**src/rtl/counter_pkg.sv**
```systemverilog
// Shared constants for the counter family: count direction and end-of-range mode.
// Divider and debouncer blocks reuse these constants.
package counter_pkg;

    // Direction encodings for the 'up' input
    localparam logic DIR_UP    = 1'b1;
    localparam logic DIR_DOWN  = 1'b0;

    // End-of-range behaviour encodings for the SATURATE parameter
    localparam logic MODE_WRAP = 1'b0;
    localparam logic MODE_SAT  = 1'b1;

    // Clamp a (WIDTH+1)-bit candidate value to an inclusive maximum
    function automatic logic [31:0] clamp_max(input logic [31:0] value, input logic [31:0] max_value);
        if (value > max_value) begin
            clamp_max = max_value;
        end else begin
            clamp_max = value;
        end
    endfunction

endpackage

```
**src/rtl/tff_cell.sv**
```systemverilog
// Single T flip-flop: toggles on t=1, clears asynchronously while RSTN is low.
module tff_cell (
    input  logic clk,
    input  logic RSTN,
    input  logic t,
    output logic q
);

    // Toggle storage with asynchronous active-low clear
    always_ff @(posedge clk or negedge RSTN) begin
        if (!RSTN) begin
            q <= 1'b0;
        end else if (t) begin
            q <= ~q;
        end else begin
            q <= q;
        end
    end

endmodule

```
**src/rtl/tff_mod_counter.sv**
```systemverilog
// Up/down modulo counter built from a bank of T flip-flop cells.
// Next-state logic picks the target value; each cell toggles where the target
// differs from the current count. Supports clear, load with clamp, enable,
// wrap or saturate at the range ends, a combinational terminal-count flag and
// a registered wrap pulse.
module tff_mod_counter
    import counter_pkg::*;
#(
    parameter int WIDTH    = 3,
    parameter int MODULUS  = 2 ** WIDTH,
    parameter bit SATURATE = 1'b0
) (
    input  logic             clk,
    input  logic             RSTN,
    input  logic             en,
    input  logic             up,
    input  logic             clr,
    input  logic             load,
    input  logic [WIDTH-1:0] load_val,
    output logic [WIDTH-1:0] count,
    output logic             tc,
    output logic             wrap
);

    // Reject moduli the counter cannot represent
    if ((MODULUS < 2) || (MODULUS > (2 ** WIDTH))) begin : g_bad_modulus
        $fatal(1, "tff_mod_counter: MODULUS out of range 2..2**WIDTH");
    end

    // One extra bit so +1 at the top of the range cannot overflow into count
    localparam logic [WIDTH:0] MOD_MAX  = (WIDTH + 1)'(MODULUS - 1);
    localparam logic [WIDTH:0] ZERO_EXT = {(WIDTH + 1){1'b0}};
    localparam logic [WIDTH:0] ONE_EXT  = {{WIDTH{1'b0}}, 1'b1};
    localparam logic           SAT_MODE = SATURATE;

    logic [WIDTH:0]   count_ext_s;
    logic [WIDTH:0]   load_ext_s;
    logic [WIDTH:0]   terminal_s;
    logic [WIDTH:0]   next_ext_s;
    logic             wrap_next_s;
    logic [WIDTH-1:0] next_s;
    logic [WIDTH-1:0] t_s;
    logic [WIDTH-1:0] q_s;

    assign count_ext_s = {1'b0, count};
    assign load_ext_s  = {1'b0, load_val};
    assign terminal_s  = (up == DIR_UP) ? MOD_MAX : ZERO_EXT;

    // Target value and wrap flag for the next edge: clr > load > en > hold
    always_comb begin
        next_ext_s  = count_ext_s;
        wrap_next_s = 1'b0;
        if (clr) begin
            next_ext_s  = ZERO_EXT;
            wrap_next_s = 1'b0;
        end else if (load) begin
            next_ext_s  = (WIDTH + 1)'(clamp_max(32'(load_ext_s), 32'(MOD_MAX)));
            wrap_next_s = 1'b0;
        end else if (en) begin
            if (up == DIR_UP) begin
                if (count_ext_s == MOD_MAX) begin
                    if (SAT_MODE == MODE_SAT) begin
                        next_ext_s  = count_ext_s;
                        wrap_next_s = 1'b0;
                    end else begin
                        next_ext_s  = ZERO_EXT;
                        wrap_next_s = 1'b1;
                    end
                end else begin
                    next_ext_s  = count_ext_s + ONE_EXT;
                    wrap_next_s = 1'b0;
                end
            end else begin
                if (count_ext_s == ZERO_EXT) begin
                    if (SAT_MODE == MODE_SAT) begin
                        next_ext_s  = count_ext_s;
                        wrap_next_s = 1'b0;
                    end else begin
                        next_ext_s  = MOD_MAX;
                        wrap_next_s = 1'b1;
                    end
                end else begin
                    next_ext_s  = count_ext_s - ONE_EXT;
                    wrap_next_s = 1'b0;
                end
            end
        end else begin
            next_ext_s  = count_ext_s;
            wrap_next_s = 1'b0;
        end
    end

    // Top bit of next_ext_s is always zero: every target lies in 0..MODULUS-1
    assign next_s = next_ext_s[WIDTH-1:0];
    assign t_s    = next_s ^ count;

    // Bank of toggle cells holding the count
    for (genvar i = 0; i < WIDTH; i++) begin : g_cell
        tff_cell u_cell (
            .clk  (clk),
            .RSTN (RSTN),
            .t    (t_s[i]),
            .q    (q_s[i])
        );
    end

    assign count = q_s;

    // Terminal count depends on the present direction, no clock latency
    assign tc = en & (count_ext_s == terminal_s);

    // One-cycle wrap pulse registered after a wrap-around step
    always_ff @(posedge clk or negedge RSTN) begin
        if (!RSTN) begin
            wrap <= 1'b0;
        end else begin
            wrap <= wrap_next_s;
        end
    end

endmodule

```
**config.mk**
```make
export PLATFORM = asap7
export DESIGN_NAME = tff_mod_counter
export DESIGN_NICKNAME = d
export VERILOG_FILES = /design/src/rtl/counter_pkg.sv /design/src/rtl/tff_cell.sv /design/src/rtl/tff_mod_counter.sv
export SDC_FILE = /design/constraint.sdc
export NUM_CORES = 1
export LEC_CHECK = 0
export BUFFER_PORTS_ARGS = -buffer_cell BUFx2_ASAP7_75t_R
export CAP_MARGIN = 20
export CORE_AREA = 1 1 5.1 5.3
export CORNER = WC
export DETAILED_ROUTE_END_ITERATION = 10
export DIE_AREA = 0 0 6.1 6.3
export PLACE_DENSITY = 0.57
export SYNTH_ARGS = -nofsm -noshare
export SYNTH_HDL_FRONTEND = slang
export SYNTH_SLANG_ARGS = --single-unit
```
**constraint.sdc**
```tcl
# times in ps, capacitances in fF
create_clock -name clk -period 330 [get_ports clk]
set_input_delay 66 -clock clk [delete_from_list [all_inputs] [get_ports clk]]
set_output_delay 66 -clock clk [all_outputs]
set_load 2 [all_outputs]
```
==> impl_metrics.json, run 1 <==
{
  "dpl_cell_area_sq_um": 6.42,
  "htree_levels": 1,
  "dp_hpwl_um": 73.7,
  "ys_ff_latch": 4,
  "start_kind": "flop",
  "grt_max_degree": 7,
  "fmax_mhz": 2830,
  "criticalPathCategory": "flop to output pin",
  "arrival_ps": 288,
  "coreArea_sq_um": 16.4,
  "drv_slew": 0,
  "grt_setup_unrepaired": "yes",
  "period_share": 1.07,
  "cts_hold_buf": 0,
  "fp.dieH_um": 6.30,
  "crit_path_max_fanout": 3,
  "power_leakage_nw": 80.2,
  "pin_count": 14,
  "violations": "setup timing",
  "antennaDiodeCount": 0,
  "syn_area_per_cell_sq_um": 0.123,
  "cts_sinks": 4,
  "finalCriticalPeriod_ps": 354,
  "track_usage": 0.0343,
  "slew_headroom": 0.772,
  "fp-row-count": 15,
  "fin_ws_ps": -23.8,
  "finalClockSkew_ps": 1.48,
  "grt_pass1_vias": 393,
  "yosysWarnings": 1,
  "fillers": 90,
  "final_cell_mix": "BUFx2, INVx1, AND2x2, DFFASRHQNx1, TIEHIx1",
  "avgViaCountPerCell": 4.29,
  "path_cells": "INVx4 > AND4x1 > OA21x2 > BUFx6f",
  "drive_above_1_share": 0.689,
  "drtPass1Iterations": 1,
  "ff2ff_path_depth": 5,
  "cp.required_ps": 264,
  "layout_commonest_cell": "BUFx2",
  "postSynthCellCount": 37,
  "clk_latency_ps": 50,
  "slowest_stage": "DFFASRHQNx1",
  "design_area_sq_um": 7.17,
  "ys_types": 19,
  "setup.worst_path.end_class": "output pin",
  "dieArea_sq_um": 38.4,
  "syn-cell-area_sq_um": 4.53,
  "peakVddDrop_mv": 1.05,
  "min_path_type": "input pin to asynchronous set/reset pin",
  "synth.yosys.seq_area_share": 0.334,
  "fp.dieW_um": 6.10,
  "final_core_util": 0.437,
  "cts_made_buffers": 3,
  "finalHoldViolations": 0,
  "route.detailed.drc": 0,
  "p_per_area_mw_per_mm2": 4680,
  "clk_pin_slew_ps": 14,
  "cts_root_buf": "BUFx2",
  "worstMarginPinSlew_ps": 73.0,
  "drtAntennaViolNets": 0,
  "cts.path.max_buffers": 2,
  "cap_violations": 0,
  "route.vias.total": 390,
  "gp_congestion": 0.458,
  "wl_um": 91,
  "fin_tns_setup_ps": -23.9,
  "io_buffers": 13,
  "max_stage_delay_ps": 112,
  "initialDrtViolationCount": 0,
  "cts_tree": "done",
  "gr-total-overflow": 0,
  "nNetsFinal": 72,
  "initial_core_util": 0.276,
  "wl_per_cell_um": 1.00,
  "grt_pass1_wl_um": 152,
  "area_delta_synth_final_pct": 58.2,
  "final-setup-viol-count": 2,
  "outcome": "complete, but fails checks"
}
sequential cells by signal (all words and copies together), names as in the netlist:
name and cells:
g_cell.u_cell.q 3, wrap 1
final timing paths:
check	endpoint	from	slack, ps
max	tc	g_cell[0].u_cell.q	-24
min	g_cell[2].u_cell.q	RSTN	9
max reg2reg	g_cell[1].u_cell.q	g_cell[0].u_cell.q	-0.1
min reg2reg	wrap	g_cell[2].u_cell.q	177
max in group asynchronous	g_cell[1].u_cell.q	RSTN	307
min in group clk	g_cell[2].u_cell.q	load_val[2]	60
cell usage after synthesis (all sizes together):
cell,count,share of area
INV,8,0.096
AND2,5,0.096
AND4,4,0.10
DFFASRHQN,4,0.33
BUF,3,0.048
OA21,3,0.068
NOR2,2,0.039
XNOR2,2,0.074
AO21,1,0.019
AO221,1,0.035
OA211,1,0.026
OR3,1,0.019
TIEHI,1,0.0096
XOR2,1,0.035
critical path, delay by kind of cell (launching register included):
kind | cells | cell delay, ps
buffers and inverters | 2 | 45
and+or+nand+nor | 1 | 43
AOI/OAI and AO/OA | 1 | 37
DFF | 1 | 112
per-layer routing:
metal / wire [um] / share of wire / up-vias / GRT usage
M7: 0 / 0 / - / 0
M6: 0 / 0 / 0 / 0
M5: 5 / 0.055 / 0 / 0.0239
M4: 16 / 0.18 / 9 / 0.0310
M3: 39 / 0.43 / 26 / 0.0610
M2: 29 / 0.32 / 196 / 0.0555
M1: - / - / 159 / -
layout make-up:
type,count,area [sq um],area share
timing repair buffer,21,1.63,0.228
clock buffer,3,0.219,0.0305
multi-input combinational,21,2.32,0.323
sequential,4,1.52,0.211
tap,30,0.875,0.122
inverter,8,0.437,0.0610
tie,4,0.175,0.0244
stage by stage:
stage | worst slack, ps | cells | total power [mW] | hold slack [ps]
final | -23.8 | 91 | 0.0336 | 9.26
after global routing | -33.2 | 91 | 0.0350 | 8.88
after CTS | -23.5 | 90 | 0.0336 | 9.16
after detailed placement | 12.7 | 82 | 0.0204 | 63.0
after global placement | 14.7 | 82 | 0.0205 | 62.9
after floorplan | 17.1 | 40 | 0.0171 | 37.8
power breakdown:
| group | switching [mW] | internal [mW] | leakage (nW) |
|---|---|---|---|
| clock | 0.00423 | 0.00710 | 2.83 |
| sequential | 0.000856 | 0.00850 | 8.19 |
| combinational | 0.00517 | 0.00765 | 69.2 |
cell families after synthesis:
group	Yosys count	synth area share
other	1	0.00965
XOR/XNOR	3	0.109
AND/OR/NAND/NOR	12	0.254
buffers and inverters	11	0.145
flip-flops	4	0.334
AO/OA/AOI/OAI	6	0.148
timing repair:
action,CTS,global route
hold endpoints to repair,0,0
resized for setup,4,0
setup endpoints to repair,1,3
pin swaps,3,1
setup buffers,5,1
No activity file was read; power rests on OpenSTA's default activity.
==> run 2: changes to the inputs <==
--- a/config.mk
+++ b/config.mk
@@ -5,13 +5,13 @@
 export SDC_FILE = /design/constraint.sdc
 export NUM_CORES = 1
 export LEC_CHECK = 0
-export BUFFER_PORTS_ARGS = -buffer_cell BUFx2_ASAP7_75t_R
 export CAP_MARGIN = 20
 export CORE_AREA = 1 1 5.1 5.3
 export CORNER = WC
 export DETAILED_ROUTE_END_ITERATION = 10
 export DIE_AREA = 0 0 6.1 6.3
-export PLACE_DENSITY = 0.57
+export DONT_BUFFER_PORTS = 1
+export PLACE_DENSITY = 0.5
 export SYNTH_ARGS = -nofsm -noshare
 export SYNTH_HDL_FRONTEND = slang
 export SYNTH_SLANG_ARGS = --single-unit
==> run 2 against run 1 <==
  * The run still ends with setup timing unresolved
  * Clock skew increased by 1.1 ps
  * Combinational power decreased by 17%
  * First-iteration DRC count increased by 3
  * Flip-flop and latch count unchanged
  * Total power decreased by 6.8%
  * Die area unchanged
==> impl_metrics.json, run 2 (synthesized netlist as in run 1, its figures left out) <==
{
  "final_cell_mix": "BUFx2, INVx1, AND2x2, DFFASRHQNx1, TIEHIx1",
  "grt_pass1_wl_um": 146,
  "cts_root_buf": "BUFx2",
  "final_core_util": 0.388,
  "initialDrtViolationCount": 3,
  "grt_setup_unrepaired": "yes",
  "clk_pin_slew_ps": 15,
  "cts_made_buffers": 3,
  "finalCriticalPeriod_ps": 348,
  "cts_sinks": 4,
  "coreArea_sq_um": 16.4,
  "fp.dieW_um": 6.10,
  "cp_top_family": "flip-flops",
  "final-setup-viol-count": 3,
  "clk_latency_ps": 50,
  "io_buffers": 0,
  "wl_m3_um": 38,
  "wl_per_cell_um": 1.11,
  "max_stage_delay_ps": 96,
  "crit_path_max_fanout": 2,
  "avgViaCountPerCell": 4.49,
  "nNetsFinal": 61,
  "fillers": 93,
  "drtPass1Iterations": 2,
  "cp.required_ps": 264,
  "critPathBufInv": 2,
  "worstMarginPinSlew_ps": 67.3,
  "min_path_type": "input pin to asynchronous set/reset pin",
  "drive_above_1_share": 0.620,
  "period_share": 1.05,
  "violations": "setup timing",
  "fp.dieH_um": 6.30,
  "regMostFlops": "g_cell.u_cell.q",
  "slew_headroom": 0.790,
  "dpl_cell_area_sq_um": 5.54,
  "start_kind": "flop",
  "drv_slew": 0,
  "outcome": "complete, but fails checks",
  "p_per_area_mw_per_mm2": 4910,
  "route.vias.total": 359,
  "finalHoldViolations": 0,
  "path_cells": "BUFx3 > INVx4 > AND4x1 > OA21x2",
  "fmax_mhz": 2880,
  "power_leakage_nw": 65.5,
  "dp_hpwl_um": 72.7,
  "initial_core_util": 0.276,
  "top_regs": "g_cell.u_cell.q: 3 flops, wrap: 1 flops",
  "area_delta_synth_final_pct": 40.5,
  "criticalPathCategory": "flop to output pin",
  "gr-total-overflow": 0,
  "cts_tree": "done",
  "cts.path.max_buffers": 2,
  "regArea_sq_um": 1.52,
  "cap_violations": 0,
  "peakVddDrop_mv": 1.02,
  "gp_congestion": 0.474,
  "grt_pass1_vias": 368,
  "slowest_stage": "DFFASRHQNx1",
  "setup.worst_path.end_class": "output pin",
  "htree_levels": 1,
  "multiInputGateArea_sq_um": 2.38,
  "drt-m2-wl_um": 27,
  "dieArea_sq_um": 38.4,
  "fin_tns_setup_ps": -27.5,
  "pin_count": 14,
  "instances_no_fill": 80,
  "design_area_sq_um": 6.37,
  "wl_m4_um": 15,
  "grt_max_degree": 7,
  "fin_ws_ps": -17.7,
  "fp-row-count": 15,
  "antennaDiodeCount": 0,
  "dp.cells": 70,
  "layout_commonest_cell": "BUFx2",
  "drtAntennaViolNets": 0,
  "track_usage": 0.0308,
  "largest_reg_flops": 3,
  "finalClockSkew_ps": 2.53,
  "arrival_ps": 282,
  "wl_um": 89,
  "route.detailed.drc": 0
}
[run 2: changes by cell type in the layout (fill, tap and decap cells not counted), sizes merged]
cell,before,now
BUF,24,13
[run 2: where the power goes]
part           internal, mW  switching [mW]  total (mW)
Sequential          0.00850        0.000676     0.00918
Combinational       0.00622         0.00447      0.0107
Clock               0.00711         0.00427      0.0114
Total                0.0218         0.00942      0.0313
[run 2: area by class of cell]
type | count | share of cell area
Clock buffer | 3 | 0.0343
Tie cell | 4 | 0.0275
Inverter | 8 | 0.0686
Timing Repair Buffer | 10 | 0.121
Sequential cell | 4 | 0.238
Tap cell | 30 | 0.137
Multi-Input combinational cell | 21 | 0.373
[run 2: final timing paths]
check	from	depth (start not counted)	endpoint	slack, ps
min	RSTN	1	wrap	8
max in group asynchronous	RSTN	1	g_cell[0].u_cell.q	307
min in group clk	load	1	g_cell[1].u_cell.q	27
max	g_cell[0].u_cell.q	4	tc	-18
min reg2reg	g_cell[1].u_cell.q	3	g_cell[1].u_cell.q	166
max reg2reg	g_cell[0].u_cell.q	6	g_cell[1].u_cell.q	-9
[run 2: routing by layer]
| metal | GRT usage | vias up | share of wire |
|---|---|---|---|
| M7 | 0 | - | 0 |
| M6 | 0 | 0 | 0 |
| M5 | 0.0229 | 0 | 0.079 |
| M4 | 0.0264 | 8 | 0.17 |
| M3 | 0.0561 | 33 | 0.43 |
| M2 | 0.0485 | 181 | 0.30 |
| M1 | - | 137 | - |
[run 2: what timing repair did]
action / in CTS / in global routing
pin swaps: 2 / 3
cloned: 0 / 0
hold buffers: 1 / 0
setup endpoints to repair: 1 / 3
endpoints found under the hold margin: 4 / 0
resized for setup: 0 / 1
setup buffers: 6 / 0
[run 2: stage by stage]
step | total power, mW | worst slack (ps) | hold WS, ps
6_report | 0.0313 | -17.7 | 8.18
5_1_grt | 0.0326 | -23.3 | 7.79
3_5_place_dp | 0.0178 | 8.86 | 37.9
3_3_place_gp | 0.0178 | 12.0 | 37.9
2_1_floorplan | 0.0171 | 17.1 | 37.8
4_1_cts | 0.0312 | -16.3 | 8.44
==> run 3: changes to the inputs <==
--- a/config.mk
+++ b/config.mk
@@ -5,13 +5,14 @@
 export SDC_FILE = /design/constraint.sdc
 export NUM_CORES = 1
 export LEC_CHECK = 0
+export ABC_AREA = 1
 export CAP_MARGIN = 20
 export CORE_AREA = 1 1 5.1 5.3
 export CORNER = WC
 export DETAILED_ROUTE_END_ITERATION = 10
 export DIE_AREA = 0 0 6.1 6.3
 export DONT_BUFFER_PORTS = 1
-export PLACE_DENSITY = 0.5
+export PLACE_DENSITY = 0.59
 export SYNTH_ARGS = -nofsm -noshare
 export SYNTH_HDL_FRONTEND = slang
 export SYNTH_SLANG_ARGS = --single-unit
==> run 3 against run 2 <==
  * The run still ends with setup timing unresolved
  * Synthesized area grew 31%
  * Clock-buffer cell count is the same
  * Hold slack better by 0.74 ps
  * Non-clock buffer count is 1 lower
  * Clock power is essentially flat
  * Synthesized cell count up 30%
  * Flip-flop and latch count stayed put
  * Maximum frequency up 0.70%
  * Register-to-register slack improved by 4 ps
  * Core utilization grew 4.4 points
==> impl_metrics.json, run 3 <==
{
  "drive_above_1_share": 0.386,
  "fillers": 106,
  "gr-total-overflow": 0,
  "coreArea_sq_um": 16.4,
  "fmax_mhz": 2900,
  "drv_slew": 0,
  "fp-row-count": 15,
  "arrival_ps": 279,
  "startpoint": "g_cell[1].u_cell.q",
  "cts_sinks": 4,
  "cap_violations": 0,
  "track_usage": 0.0358,
  "regMostFlops": "g_cell.u_cell.q",
  "max_stage_delay_ps": 123,
  "postSynthCellCount": 48,
  "peakVddDrop_mv": 0.888,
  "fp.dieH_um": 6.30,
  "cp.required_ps": 264,
  "largest_reg_flops": 3,
  "synthArstFlopShare": 1.00,
  "gp_congestion": 0.504,
  "p_per_area_mw_per_mm2": 4820,
  "initialDrtViolationCount": 0,
  "p_comb_frac": 0.377,
  "syn_area_per_cell_sq_um": 0.123,
  "yosysWarnings": 1,
  "outcome": "complete, but fails checks",
  "synth.area.top_cells": "DFFASRHQNx1, OAI21x1, NOR2x1, AOI21x1, NAND2x1",
  "route.detailed.drc": 0,
  "slowest_stage": "DFFASRHQNx1",
  "slew_headroom": 0.701,
  "instances_no_fill": 87,
  "switching_power_mw": 0.0124,
  "htree_levels": 1,
  "synthFlopType": "DFFASRHQNx1",
  "worstMarginPinSlew_ps": 95.8,
  "io_buffers": 0,
  "grt_pass1_wl_um": 158,
  "wl_um": 97,
  "synth.yosys.seq_area_share": 0.256,
  "fp.dieW_um": 6.10,
  "fin_ws_ps": -15.3,
  "dp_hpwl_um": 85.2,
  "top_regs": "g_cell.u_cell.q: 3 flops, wrap: 1 flops",
  "wl_per_cell_um": 1.11,
  "cts_tree": "done",
  "finalCriticalPeriod_ps": 345,
  "dp.cells": 79,
  "nNetsFinal": 68,
  "final-setup-viol-count": 2,
  "pwr-share-clk": 0.335,
  "antennaDiodeCount": 0,
  "avgViaCountPerCell": 4.53,
  "initial_core_util": 0.361,
  "fin_tns_setup_ps": -20.2,
  "synthTopCellsByCount": "INVx1, NOR2x1, OAI21x1",
  "finalClockSkew_ps": 2.74,
  "layout_commonest_cell": "BUFx2",
  "dieArea_sq_um": 38.4,
  "route.vias.total": 394,
  "yosys.cell_count.top_type": "INVx1",
  "wl_m3_um": 41,
  "path_cells": "INVx5 > OAI21x1 > NAND2x2 > NOR2x2",
  "grt_pass1_vias": 410,
  "final_cell_mix": "BUFx2, INVx1, OAI21x1",
  "crit_path_max_fanout": 4,
  "violations": "setup timing",
  "seqPwrFrac": 0.288,
  "syn-cell-area_sq_um": 5.92,
  "drt-m2-wl_um": 31,
  "ys_ff_latch": 4,
  "grt_max_degree": 7,
  "area_delta_synth_final_pct": 20.0,
  "setup.worst_path.end_class": "output pin",
  "cts_made_buffers": 3,
  "wl_m4_um": 15,
  "place_ws_ps": 19.9,
  "regArea_sq_um": 1.52,
  "criticalPathCategory": "flop to output pin",
  "pin_count": 14,
  "clk_latency_ps": 50,
  "start_kind": "flop",
  "multiInputGateArea_sq_um": 3.15,
  "p_int_mw": 0.0217,
  "finalHoldViolations": 0,
  "period_share": 1.05,
  "final_core_util": 0.433,
  "whs_ps": 8.91,
  "synth_top_cell_area_share": 0.256,
  "clk_pin_slew_ps": 16,
  "reg2reg_from": "g_cell[1].u_cell.q",
  "drtAntennaViolNets": 0,
  "cts.path.max_buffers": 2,
  "synth_top_area_cell": "DFFASRHQNx1",
  "cts_root_buf": "BUFx2",
  "power_switching_share": 0.364,
  "drtPass1Iterations": 1,
  "grt_setup_unrepaired": "yes",
  "ys_types": 21,
  "min_path_type": "input pin to asynchronous set/reset pin",
  "power_leakage_nw": 59.3
}
run 3: cell types whose count changed in the layout (fill, tap and decap cells not counted), moves of 2 or more:
cell,previous run,this run
OAI21x1,0,5
AND2x2,4,1
BUFx3,3,1
NAND2x1,0,4
AOI21x1,0,3
AND4x2,3,0
NOR2x1,2,4
run 3: cell type report:
type                            count  area share
Multi-Input combinational cell     28       0.444
Sequential cell                     4       0.214
Tap cell                           30       0.123
Timing Repair Buffer                9      0.0945
Inverter                            9      0.0698
Clock buffer                        3      0.0308
Tie cell                            4      0.0246
run 3: final timing paths:
kind | end | slack, ps | cells past startpoint
max reg2reg | g_cell[2].u_cell.q | -5 | 7
max | tc | -15 | 4
max in group asynchronous | g_cell[1].u_cell.q | 306 | 1
min reg2reg | g_cell[1].u_cell.q | 143 | 3
min in group clk | g_cell[2].u_cell.q | 20 | 2
min | g_cell[0].u_cell.q | 9 | 1
run 3: kinds of logic (layout without fill, tap and decap cells):
group / count (synthesis) / in the layout / share of synthesized area
AOI/OAI and AO/OA: 11 / 11 / 0.209
and+or+nand+nor: 15 / 15 / 0.256
buffers and inverters: 15 / 21 / 0.214
xor gates and xnor gates: 2 / 2 / 0.0567
DFF: 4 / 4 / 0.256
other: 1 / 4 / 0.00739
run 3: power groups by stage:
stage	clock network (mW)	logic (mW)	registers, mW
floorplan	0	0.0129	0.00953
global route	0.0125	0.0135	0.00993
global placement	0	0.0108	0.0103
detailed placement	0	0.0108	0.0103
CTS	0.0118	0.0126	0.00986
finish	0.0115	0.0129	0.00986
run 3: metrics by stage:
stage	power (mW)	area (sq um)
floorplan	0.0224	6.05
global placement	0.0210	6.46
detailed placement	0.0211	6.46
CTS	0.0343	7.03
global route	0.0359	7.10
finish	0.0342	7.10
run 3: critical path, delay by kind of cell (launching register included):
kind                   cells  cell delay [ps]
DFF                        1              123
and+or+nand+nor            2               51
buffers and inverters      1               28
AOI/OAI and AO/OA          1               26
run 3: routing by layer:
metal  vias to the layer above  share of wire  track usage
M7                           -              0            0
M6                           0              0            0
M5                           0          0.082       0.0359
M4                           7           0.15       0.0287
M3                          22           0.42       0.0586
M2                         209           0.32       0.0578
M1                         156              -            -
run 3: what timing repair did:
action	in CTS	in global routing
pin swaps	1	1
gates resized for setup	1	0
endpoints found under the hold margin	4	0
cloned	0	0
setup endpoints to repair	1	2
setup buffers	3	1
hold buffers	1	0
